<file path="src/rtl/bp_hard_decision_syndrome.sv">
// Hard-decision slicer and serial 3-row parity-check syndrome for the BP decoder.
// Samples a 6-column LLR vector, decides one column per cycle, checks one row per cycle.
module bp_hard_decision_syndrome #(
   parameter logic [17:0] H_MATRIX = 18'b110001_010110_001011
) (
   input  logic         clk,
   input  logic         reset,
   input  logic         start,
   input  logic [191:0] sum_vector,
   output logic         busy,
   output logic         done,
   output logic [5:0]   codeword,
   output logic [2:0]   syndrome,
   output logic         valid_codeword,
   output logic         nan_detected
);

   localparam int unsigned N_COLS = 6;
   localparam int unsigned N_ROWS = 3;
   localparam int unsigned LLR_W  = 32;
   localparam int unsigned VEC_W  = N_COLS * LLR_W;
   localparam int unsigned COL_W  = 3;
   localparam int unsigned ROW_W  = 2;

   typedef enum logic [1:0] {IDLE, DECIDE, CHECK, DONE} state_t;

   state_t              state, state_n;
   logic [COL_W-1:0]    col, col_n;
   logic [ROW_W-1:0]    row, row_n;
   logic [VEC_W-1:0]    vec, vec_n;
   logic [N_COLS-1:0]   dec, dec_n;
   logic [N_ROWS-1:0]   syn_w, syn_n;
   logic                nan_w, nan_n;
   logic                busy_n, done_n, valid_n, nan_det_n;
   logic [N_COLS-1:0]   codeword_n;
   logic [N_ROWS-1:0]   syndrome_n;

   logic [LLR_W-1:0]    llr;
   logic                llr_nan;
   logic [N_COLS-1:0]   h_row;

   // Current column operand and its NaN classification
   always_comb begin
      llr     = vec[{col, 5'b00000} +: LLR_W];
      llr_nan = (&llr[30:23]) && (|llr[22:0]);
   end

   // Row of H selected by the row counter
   always_comb begin
      case (row)
         2'd0:    h_row = H_MATRIX[5:0];
         2'd1:    h_row = H_MATRIX[11:6];
         default: h_row = H_MATRIX[17:12];
      endcase
   end

   // State register and all registered outputs
   always_ff @(posedge clk) begin
      if (reset) begin
         state          <= IDLE;
         col            <= '0;
         row            <= '0;
         vec            <= '0;
         dec            <= '0;
         syn_w          <= '0;
         nan_w          <= 1'b0;
         busy           <= 1'b0;
         done           <= 1'b0;
         codeword       <= '0;
         syndrome       <= '0;
         valid_codeword <= 1'b0;
         nan_detected   <= 1'b0;
      end else begin
         state          <= state_n;
         col            <= col_n;
         row            <= row_n;
         vec            <= vec_n;
         dec            <= dec_n;
         syn_w          <= syn_n;
         nan_w          <= nan_n;
         busy           <= busy_n;
         done           <= done_n;
         codeword       <= codeword_n;
         syndrome       <= syndrome_n;
         valid_codeword <= valid_n;
         nan_detected   <= nan_det_n;
      end
   end

   // Next-state and next-output logic
   always_comb begin
      state_n    = state;
      col_n      = col;
      row_n      = row;
      vec_n      = vec;
      dec_n      = dec;
      syn_n      = syn_w;
      nan_n      = nan_w;
      done_n     = 1'b0;
      codeword_n = codeword;
      syndrome_n = syndrome;
      valid_n    = valid_codeword;
      nan_det_n  = nan_detected;

      case (state)
         IDLE: begin
            if (start) begin
               vec_n   = sum_vector;
               dec_n   = '0;
               syn_n   = '0;
               nan_n   = 1'b0;
               col_n   = '0;
               state_n = DECIDE;
            end
         end
         DECIDE: begin
            // Negative and nonzero decides 1; a NaN never decides 1
            dec_n[col] = llr[31] && (|llr[30:0]) && !llr_nan;
            if (llr_nan) nan_n = 1'b1;
            if (col == COL_W'(N_COLS - 1)) begin
               col_n   = '0;
               row_n   = '0;
               state_n = CHECK;
            end else begin
               col_n = col + COL_W'(1);
            end
         end
         CHECK: begin
            syn_n[row] = ^(h_row & dec);
            if (row == ROW_W'(N_ROWS - 1)) begin
               row_n      = '0;
               state_n    = DONE;
               done_n     = 1'b1;
               codeword_n = dec;
               syndrome_n = syn_n;
               nan_det_n  = nan_w;
               valid_n    = (syn_n == '0) && !nan_w;
            end else begin
               row_n = row + ROW_W'(1);
            end
         end
         default: begin
            state_n = IDLE;
         end
      endcase

      busy_n = (state_n != IDLE);
   end

endmodule

</file>
<file path="config.mk">
export PLATFORM = ihp-sg13g2
export DESIGN_NAME = bp_hard_decision_syndrome
export DESIGN_NICKNAME = d
export VERILOG_FILES = /design/src/rtl/bp_hard_decision_syndrome.sv
export SDC_FILE = /design/constraint.sdc
export NUM_CORES = 1
export LEC_CHECK = 0
export BUFFER_PORTS_ARGS = -buffer_cell sg13g2_buf_2
export CORE_MARGIN = 25
export CORE_UTILIZATION = 35
export DETAILED_ROUTE_END_ITERATION = 16
export GPL_ROUTABILITY_DRIVEN = 0
export GPL_TIMING_DRIVEN = 1
export SLEW_MARGIN = 10
export SYNTH_ARGS = -nofsm -noshare
export SYNTH_HDL_FRONTEND = slang
export SYNTH_SLANG_ARGS = --single-unit
</file>
<file path="constraint.sdc">
create_clock -name clk -period 1.8 [get_ports clk]
set_input_delay 0.27 -clock clk [delete_from_list [all_inputs] [get_ports clk]]
set_output_delay 0.27 -clock clk [all_outputs]
set_load 0.01 [all_outputs]
</file>
### Word-level counts from Yosys, hierarchy flattened

Cells that the tools add are included.

| storage, ports and cells | value |
|---|---|
| bits in registers | 222 |
| bits in latches | 0 |
| memory bits (writable) | 0 |
| ROM bits | 0 |
| memories | 0 |

| operators by class | value |
|---|---|
| $add $sub $neg | 2 |
| $mul | 0 |
| divide/modulo/power cells | 0 |
| magnitude comparators | 4 |
| equal/unequal tests | 8 |
| shifts and indexed selects | 1 |
| mux-type cells | 24 |
| bitwise gates (word level) | 2 |
| reduce and logical (&&, ||, !) cells | 26 |

Operators by type and width:

| operator | number |
|---|---|
| 192-bit by 9-bit indexed part select with 32-bit output | 1 |
| 31-bit OR reduction | 1 |
| 6-bit case mux with 2 select lines | 2 |
| 23-bit OR reduction | 1 |
| 3-bit case mux with 2 select lines | 2 |
| 2-bit 2-to-1 mux | 5 |
| 2-bit AND reduction | 5 |
| 8-bit AND reduction | 1 |
| 2-bit nonzero test | 4 |
| 6-bit bitwise AND | 1 |
| 6-bit bitwise mux | 1 |
| 1-bit logical AND | 6 |
| 3-bit 2-to-1 mux | 2 |
| 6-bit 2-to-1 mux | 1 |
| 2-bit != test (second input constant) | 3 |
| 2-bit case mux with 3 select lines | 1 |
| 6-bit XOR reduction | 1 |
| 1-bit 2-to-1 mux | 5 |
| 2-bit by 1-bit == test with 1-bit output (second input constant) | 2 |
| 2-bit == test (second input constant) | 2 |
| 2-bit zero test | 2 |
| 3-bit by 4-bit less-than comparator with 1-bit output (second input constant) | 1 |
| 2-bit case mux with 2 select lines | 1 |
| 3-bit by 1-bit adder with 3-bit output (second input constant) | 1 |
| other kinds (14) | 15 |

### Depth between registers and ports, before layout

Gate-level depths: netlist of the first run.

| logic depth | value |
|---|---|
| depth after elaboration | 7 |
| depth in mapped cells | 10 |
| gate-level depth less buffers | 7 |

### Worst setup path after synthesis of the first run

Ideal clock, no wire load.

| timing path | value |
|---|---|
| path kind | register to register |
| start | register col[1] |
| end | register dec[0] |
| library setup time | 0.121 ns |
| arrival | 1.212 ns |
| data required time | 1.679 ns |
| setup slack | 0.467 ns |
| cell stages (with the launch flop) | 10 |
| buffers on the path | 3 |
| period minus slack after synthesis | 1.333 ns |
| path through | dfrbpq_1 -> buf_4 -> buf_8 -> mux2_1 -> mux4_1 -> nor4_1 -> and4_1 -> mux2_1 -> buf_8 -> o21ai_1 |

| between the ends | value |
|---|---|
| word-level cells in the longest chain between the ends | 7 |
| elaborated cells on any way between the ends | 15 |

Ends and longest elaborated chain:

| what | RTL line | RTL |
|---|---|---|
| from (decl) | 28 | `logic [COL_W-1:0] col, col_n;` |
| from (signal assigned) | 75 | `col <= col_n;` |
| 192-bit by 9-bit indexed part select with 32-bit output | 44 | `llr = vec[{col, 5'b00000} +: LLR_W];` |
| 23-bit OR reduction or 8-bit AND reduction (tied branches) | 45 | `llr_nan = (&llr[30:23]) && (\|llr[22:0]);` |
| 1-bit logical AND | 45 |  |
| 1-bit zero test | 118 | `dec_n[col] = llr[31] && (\|llr[30:0]) && !llr_nan;` |
| 1-bit logical AND | 118 |  |
| 6-bit bitwise mux (*) | 118 |  |
| 6-bit case mux with 2 select lines (*) | 105 | `case (state)` |
| to (signal assigned) | 78 | `dec <= dec_n;` |
| to (decl) | 31 | `logic [N_COLS-1:0] dec, dec_n;` |

Mark *: on every way between the ends. The rest lies on a longest branch, timed or not.
A chain may end at the register's enable or synchronous reset.

### Worst setup path after layout of the first run

| timing path | value |
|---|---|
| start | register col[1] |
| end | register dec[5] |

The elaborated chain is that of the path after synthesis.

==> impl_metrics.tcl, run 1 <==
set metrics [dict create \
    cts.sinks 221 \
    arrival_ps 1790 \
    cap_viol_max_count 0 \
    start_util_pct 35.9 \
    dr_wl_metal4_um 512 \
    slew_headroom_pct 88.0 \
    routedLengthmetal2_um 22700 \
    ys_seq_area_share_pct 57.7 \
    grt.overflow.total 0 \
    cts_inserted_buffers 33 \
    tns_ps 0 \
    hpwl_um 35600 \
    insertion_delay_ps 310 \
    crit_end "dec[5]$_SDFFE_PP0P_" \
    port_buffers 207 \
    n_antenna_cell 0 \
    wl_metal3_um 19500 \
    antenna_left 0 \
    required_ps 1980 \
    r2r_start "col[1]$_SDFFE_PP0P_" \
    netlist_instances 1135 \
    synth.top_cell.area_share_pct 57.7 \
    drc 0 \
    fp-row-count 60 \
    antenna_found_initial 0 \
    finalCritPeriodShare_pct 89.2 \
    yosys.area.top_type "dfrbpq_1" \
    htree_levels 2 \
    setup_viol 0 \
    ctsResizeCount 0 \
    die_w_um 282 \
    clk_path_buf_depth 3 \
    num_vias 8662 \
    rrSetupSlack_ps 190 \
    grt_start_max_net_pins 9 \
    drt_wl_total_um 42700 \
    clk_root_buffer_cell "buf_8" \
    finalClockSkew_ps 12.4 \
    drv_fanout 0 \
    hp-class "in -> reg" \
    synthToLayoutAreaGrowth_pct 26.9 \
    layout_common_cells "nand2_1, dfrbpq_1, tiehi" \
    cts_tree "done" \
    synth_cell_types 32 \
    avgSynthCellArea_um2 16.5 \
    r2r-end "dec[5]$_SDFFE_PP0P_" \
    hold_viol_final 0 \
    crit_fanout 7 \
    io_pins 208 \
    taps 0 \
    die_area_um2 79300 \
    via_per_inst 5.30 \
    cts_setup_buffers 0 \
    tightest_slew_ps 301 \
    firstDrtPassIters 4 \
    rsz0062_at_grt "no" \
    synth.area.top_cells "dfrbpq_1, nand2_1, a21oi_1" \
    core_area_um2 52400 \
    critPathKind "reg -> reg" \
    setup_slack_ps 195 \
    grt_pass1_vias 9355 \
    drt-initial-drc-count 344 \
    layout.nets 1829 \
    drive_above_1_share_pct 16.0 \
    die_h_um 282 \
    pre_cts_slack_ps 185 \
    startpoint "col[1]$_SDFFE_PP0P_" \
    yosys_warnings 1 \
    grt_pass1_wl_um 64500 \
    critPathLaunchType "flop" \
    cts_hold_buf 0 \
    final_common_cell "nand2_1" \
    period_minus_slack_ps 1610 \
    synth_seq_cells 221 \
    syn_area_um2 18800 \
    report.final.slew_viol_count 0 \
    cts.clk_slew.worst_paths_ps 30 \
    rr_worst_depth 8 \
    status "complete, no violations" \
    endpoint_kind "flop" \
    cellPowerDensity_nw_per_um2 495 \
    vdd_drop_max_mv 23.5 \
    drt-wirelength-per-cell_um 26.2 \
    p_leak_uw 1.89 \
    grt_usage_pct 6.91 \
    max_freq_ghz 0.623 \
]
-- power breakdown --
part | internal (uW) | switching, uW
logic | 358 | 485
registers | 6980 | 95.3
clock network | 2490 | 1400
total | 9830 | 1980
-- cell type report --
type | instances | area, um^2
Fill cell | 3182 | 28500
Timing Repair Buffer | 331 | 2840
Multi-Input combinational cell | 819 | 7110
Tie cell | 221 | 1600
Clock buffer | 34 | 1410
Inverter | 7 | 45.4
Sequential cell | 221 | 10800
-- stage by stage --
step                      total power (uW)  instance area [um^2]  hold WS, ps  util [%]  instances
after floorplan                       7600                 20400          276         -       1355
final                                11800                 23800          132      45.5       1633
after global routing                 12200                 23800          108      45.5       1633
after global placement                7960                 22400          286      42.8       1599
after detailed placement              7980                 22400          287      42.8       1599
after CTS                            11900                 23800          106      45.5       1633
-- worst max-delay path, cell delays in order (launching register included) --
cell      delay [ps]
dfrbpq_1         250
buf_1            220
mux2_1           210
a22oi_1          100
o21ai_1           90
nor4_1           150
and4_1           170
mux2_1           190
o21ai_1           90
-- flip-flops by register name, indices dropped and copies added (netlist names), 2 cells and up --
name and count:
codeword 6, syn_w 2, syndrome 3, col 3, state 2, dec 6
vec 192, row 2
-- cells by family after synthesis --
family / Yosys count / share of synthesized area, %
AND/OR/NAND/NOR: 547 / 23.0
AO/OA/AOI/OAI: 246 / 12.1
flip-flops: 221 / 57.7
buffers and inverters: 94 / 4.43
multiplexers: 21 / 2.45
XOR/XNOR: 5 / 0.386
other: 1 / 0.0386
-- worst min path at each step --
stage / start / endpoint / slack (ps) / cells after the start
2_1_floorplan: vec[119]$_SDFFE_PP0P_ / vec[119]$_SDFFE_PP0P_ / 280 / 2
5_1_grt: sum_vector[116] / vec[116]$_SDFFE_PP0P_ / 110 / 3
6_report: sum_vector[166] / vec[166]$_SDFFE_PP0P_ / 130 / 3
3_5_place_dp: codeword[4]$_SDFFE_PP0P_ / codeword[4]$_SDFFE_PP0P_ / 290 / 2
3_3_place_gp: codeword[4]$_SDFFE_PP0P_ / codeword[4]$_SDFFE_PP0P_ / 290 / 2
4_1_cts: sum_vector[131] / vec[131]$_SDFFE_PP0P_ / 110 / 3
-- Yosys cell counts --
library cell,number
xor2_1,4
nand2_1,419
nand4_1,4
nor2b_2,1
xnor2_1,1
nand2b_1,4
tiehi,1
nand3b_1,4
nor4_2,3
nor2b_1,15
buf_8,2
buf_1,72
and4_1,5
and2_1,10
buf_2,6
nand3_1,16
dfrbpq_1,221
o21ai_1,17
inv_1,5
mux2_1,17
buf_4,5
inv_2,1
or2_1,3
a221oi_1,2
inv_4,1
mux4_1,4
a21oi_1,214
nor2_1,24
buf_16,2
a22oi_1,13
nor4_1,35
nor3_1,4
-- routing by layer --
| metal | global-route usage, % | share of wire (%) |
|---|---|---|
| Metal3 | 11.6 | 46 |
| Metal5 | 0 | 0.012 |
| Metal2 | 16.4 | 53 |
| Metal4 | 0.101 | 1.2 |
Note: power is estimated with default switching activity, not from simulation.
==> inputs of run 2 (changes only) <==
- PLACE_DENSITY: default -> 0.64
==> impl_metrics.tcl, run 2 (same netlist as run 1, synthesis figures left out) <==
set metrics [dict create \
    insertion_delay_ps 310 \
    n_antenna_cell 0 \
    slowest_delay_ps 260 \
    drt_wl_total_um 42300 \
    rsz0062_at_grt "no" \
    start_util_pct 35.9 \
    drt-wirelength-per-cell_um 25.9 \
    p_leak_uw 1.88 \
    hpwl_um 35500 \
    grt_start_max_net_pins 9 \
    antenna_found_initial 0 \
    taps 0 \
    clk_path_buf_depth 3 \
    endpoint_kind "flop" \
    path_buf_inv 1 \
    fp-row-count 60 \
    fillers 3190 \
    io_pins 208 \
    drv_fanout 0 \
    cts_tree "done" \
    clk_root_buffer_cell "buf_8" \
    cpLargestDelayFamily "multiplexers" \
    cts_hold_buf 0 \
    cts.sinks 221 \
    largest_reg_flops 192 \
    htree_levels 2 \
    crit_chain "buf_1 > mux2_1 > mux4_1 > nor4_1 > and4_1 > mux2_1 > o21ai_1" \
    critPathKind "reg -> reg" \
    layout_common_cells "nand2_1, buf_2, dfrbpq_1, tiehi, a21oi_1" \
    cts_setup_buffers 0 \
    hold_viol_final 0 \
    vdd_drop_max_mv 14.7 \
    synthToLayoutAreaGrowth_pct 27.2 \
    grt.overflow.total 0 \
    hp-class "in -> reg" \
    max_freq_ghz 0.630 \
    drc 0 \
    top_register "vec" \
    status "complete, no violations" \
    die_area_um2 79300 \
    cts_inserted_buffers 33 \
    drt-initial-drc-count 304 \
    largestRegisters "vec x192, codeword x6, dec x6" \
    finalClockSkew_ps 10.6 \
    crit_path_frequent_cell "mux2_1" \
    grt_pass1_wl_um 63400 \
    setup_viol 0 \
    finalCritPeriodShare_pct 88.2 \
    firstDrtPassIters 4 \
    antenna_left 0 \
    final_common_cell "nand2_1" \
    tns_ps 0 \
    critPathLaunchType "flop" \
    num_vias 8570 \
    core_area_um2 52400 \
    layout.nets 1830 \
    cellPowerDensity_nw_per_um2 494 \
    die_h_um 282 \
    power_uw 11800 \
    whs_ps 127 \
    via_per_inst 5.24 \
    required_ps 1990 \
    cap_viol_max_count 0 \
    period_minus_slack_ps 1590 \
    slew_headroom_pct 82.7 \
    arrival_ps 1780 \
    ctsResizeCount 0 \
    crit_fanout 8 \
    die_w_um 282 \
    cts.clk_slew.worst_paths_ps 30 \
    grt_pass1_vias 9243 \
    report.final.slew_viol_count 0 \
    crit_path_top_delay_cell "dfrbpq_1" \
    tightest_slew_ps 434 \
    grt_usage_pct 6.82 \
    drive_above_1_share_pct 16.5 \
    port_buffers 207 \
]
[run 2: cell types whose count changed in the layout (fill, tap and decap cells not counted), sizes merged]
cell	delta
buf	+1
[run 2: cell type report]
cell class	count	area (um^2)	area share (%)
repair buffers	332	2900	12.1
inverters	7	45.4	0.190
multi-input cells	819	7110	29.8
tie cells	221	1600	6.71
clock buffers	34	1410	5.91
flip-flops and latches	221	10800	45.3
[run 2: power breakdown]
part | switching (uW) | internal (uW)
logic | 486 | 366
registers | 93.8 | 6980
clock network | 1390 | 2490
total | 1970 | 9840
[run 2: tightest hold or removal path, delay by kind of cell]
kind	cells	cell delay, ps
buf+inv	1	60
compound gates	1	50
simple gates	1	30
[run 2: metal layers]
layer | up-vias | global-route usage, % | wire length [um]
Metal2 | 3713 | 16.4 | 22400
Metal5 | - | 0 | 9
Metal4 | 2 | 0.0372 | 535
Metal3 | 89 | 11.3 | 19300
Metal1 | 4766 | - | -
[run 2: worst paths after layout]
kind	startpoint	to	cells after the start	slack, ps
hold reg to reg	vec[101]$_SDFFE_PP0P_	vec[101]$_SDFFE_PP0P_	2	290
hold / removal	sum_vector[101]	vec[101]$_SDFFE_PP0P_	3	130
setup / recovery	col[1]$_SDFFE_PP0P_	dec[3]$_SDFFE_PP0P_	7	210
setup reg to reg	col[1]$_SDFFE_PP0P_	dec[3]$_SDFFE_PP0P_	7	210
[run 2: per-stage QoR]
step                      instance area (um^2)  utilization [%]  std cells  setup WS (ps)
final                                    23900             45.6       1634            212
after global routing                     23900             45.6       1634           89.2
after CTS                                23900             45.6       1634            200
after detailed placement                 22500             42.9       1600            215
after global placement                   22500             42.9       1599            254
after floorplan                          20400                -       1355            467
==> inputs of run 3 (changes only) <==
- CORE_ASPECT_RATIO: default -> 1.1
==> impl_metrics.tcl, run 3 (same netlist as run 1, synthesis figures left out) <==
set metrics [dict create \
    startpoint "col[0]$_SDFFE_PP0P_" \
    setup_viol 0 \
    hpwl_um 35000 \
    grt_pass1_vias 9370 \
    pre_cts_slack_ps 247 \
    slowest_delay_ps 240 \
    cts_tree "done" \
    setup_slack_ps 224 \
    final_common_cell "nand2_1" \
    firstDrtPassIters 4 \
    n_antenna_cell 0 \
    cts_inserted_buffers 33 \
    largestRegisters "vec x192, codeword x6, dec x6" \
    cpLargestDelayFamily "simple AND/OR/NAND/NOR gates" \
    worstHoldStart "sum_vector[5]" \
    crit_path_top_delay_cell "dfrbpq_1" \
    critPathLaunchType "flop" \
    num_vias 8597 \
    drt-wirelength-per-cell_um 25.6 \
    clk_root_buffer_cell "buf_8" \
    top_register "vec" \
    p_leak_uw 1.89 \
    die_area_um2 79300 \
    drt-initial-drc-count 320 \
    path_buf_inv 2 \
    port_buffers 207 \
    drive_above_1_share_pct 16.2 \
    cellPowerDensity_nw_per_um2 494 \
    endpoint_kind "flop" \
    ctsResizeCount 0 \
    start_util_pct 35.8 \
    core_area_um2 52500 \
    taps 0 \
    multi_input_area_um2 7110 \
    antenna_left 0 \
    cts.sinks 221 \
    grt_usage_pct 6.88 \
    clk_path_buf_depth 3 \
    layout_common_cells "nand2_1, dfrbpq_1, tiehi" \
    cts_setup_buffers 0 \
    die_h_um 293 \
    r2r_start "col[0]$_SDFFE_PP0P_" \
    status "complete, no violations" \
    fillers 3207 \
    cts_hold_buf 0 \
    report.final.slew_viol_count 0 \
    grt.overflow.total 0 \
    htree_levels 2 \
    finalCritPeriodShare_pct 87.5 \
    crit_chain "buf_4 > buf_2 > mux2_1 > nor2_1 > o21ai_1 > nor4_1 > and4_1 > mux2_1 > o21ai_1" \
    drc 0 \
    crit_fanout 8 \
    tns_ps 0 \
    drt_wl_total_um 41900 \
    die_w_um 271 \
    cts.clk_slew.worst_paths_ps 30 \
    period_minus_slack_ps 1580 \
    via_per_inst 5.25 \
    cap_viol_max_count 0 \
    slew_headroom_pct 84.5 \
    fp-row-count 63 \
    insertion_delay_ps 300 \
    antenna_found_initial 0 \
    register_area_um2 10800 \
    arrival_ps 1750 \
    hold_viol_final 0 \
    synthToLayoutAreaGrowth_pct 27.3 \
    layout.nets 1833 \
    io_pins 208 \
    finalClockSkew_ps 7.77 \
    largest_reg_flops 192 \
    rsz0062_at_grt "no" \
    critPathKind "reg -> reg" \
    grt_start_max_net_pins 9 \
    vdd_drop_max_mv 14.4 \
    drv_fanout 0 \
    hp-class "in -> reg" \
    tightest_slew_ps 387 \
    grt_pass1_wl_um 63500 \
    required_ps 1980 \
    max_freq_ghz 0.635 \
]
==> run 3: cell count changes in the layout (fill, tap and decap cells not counted), sizes merged <==
cell  change
buf       +3
==> run 3: stage by stage <==
step | utilization [%] | total power [uW] | hold WS (ps) | cell area [um^2] | std cells
floorplan | - | 7600 | 276 | 20400 | 1355
global placement | 42.9 | 7960 | 286 | 22500 | 1603
detailed placement | 42.9 | 7980 | 287 | 22500 | 1603
CTS | 45.6 | 11900 | 108 | 23900 | 1637
global route | 45.6 | 12200 | 97.7 | 23900 | 1637
finish | 45.6 | 11800 | 138 | 23900 | 1637
==> run 3: final timing paths <==
path	endpoint	slack, ps	cells past startpoint
max	dec[3]$_SDFFE_PP0P_	220	9
min	vec[5]$_SDFFE_PP0P_	140	3
max reg2reg	dec[3]$_SDFFE_PP0P_	220	9
min reg2reg	codeword[3]$_SDFFE_PP0P_	290	2
==> run 3: routing by layer <==
| metal | vias to the layer above | GRT usage (%) | wire length, um |
|---|---|---|---|
| Metal1 | 4759 | - | - |
| Metal2 | 3761 | 16.7 | 22600 |
| Metal3 | 77 | 11.4 | 18900 |
| Metal4 | 0 | 0 | 478 |
| Metal5 | - | 0 | 0 |
==> run 3: cell type report <==
type / count / area share (%)
inverter: 7 / 0.190
clock buffer: 34 / 5.90
multi-input combinational: 819 / 29.7
timing repair buffer: 335 / 12.2
sequential: 221 / 45.3
tie: 221 / 6.71
==> run 3: report_power, final <==
group | internal [uW] | total [uW] | switching (uW)
Combinational | 365 | 847 | 481
Sequential | 6980 | 7070 | 93.2
Clock | 2490 | 3880 | 1390
Total | 9840 | 11800 | 1960
==> run 3: worst register-to-register path, delay by kind of cell, from the launching register on <==
| family | cells | stage delay [ps] |
|---|---|---|
| buf+inv | 2 | 310 |
| compound gates | 2 | 190 |
| mux | 2 | 360 |
| simple gates | 3 | 370 |
| flops | 1 | 240 |
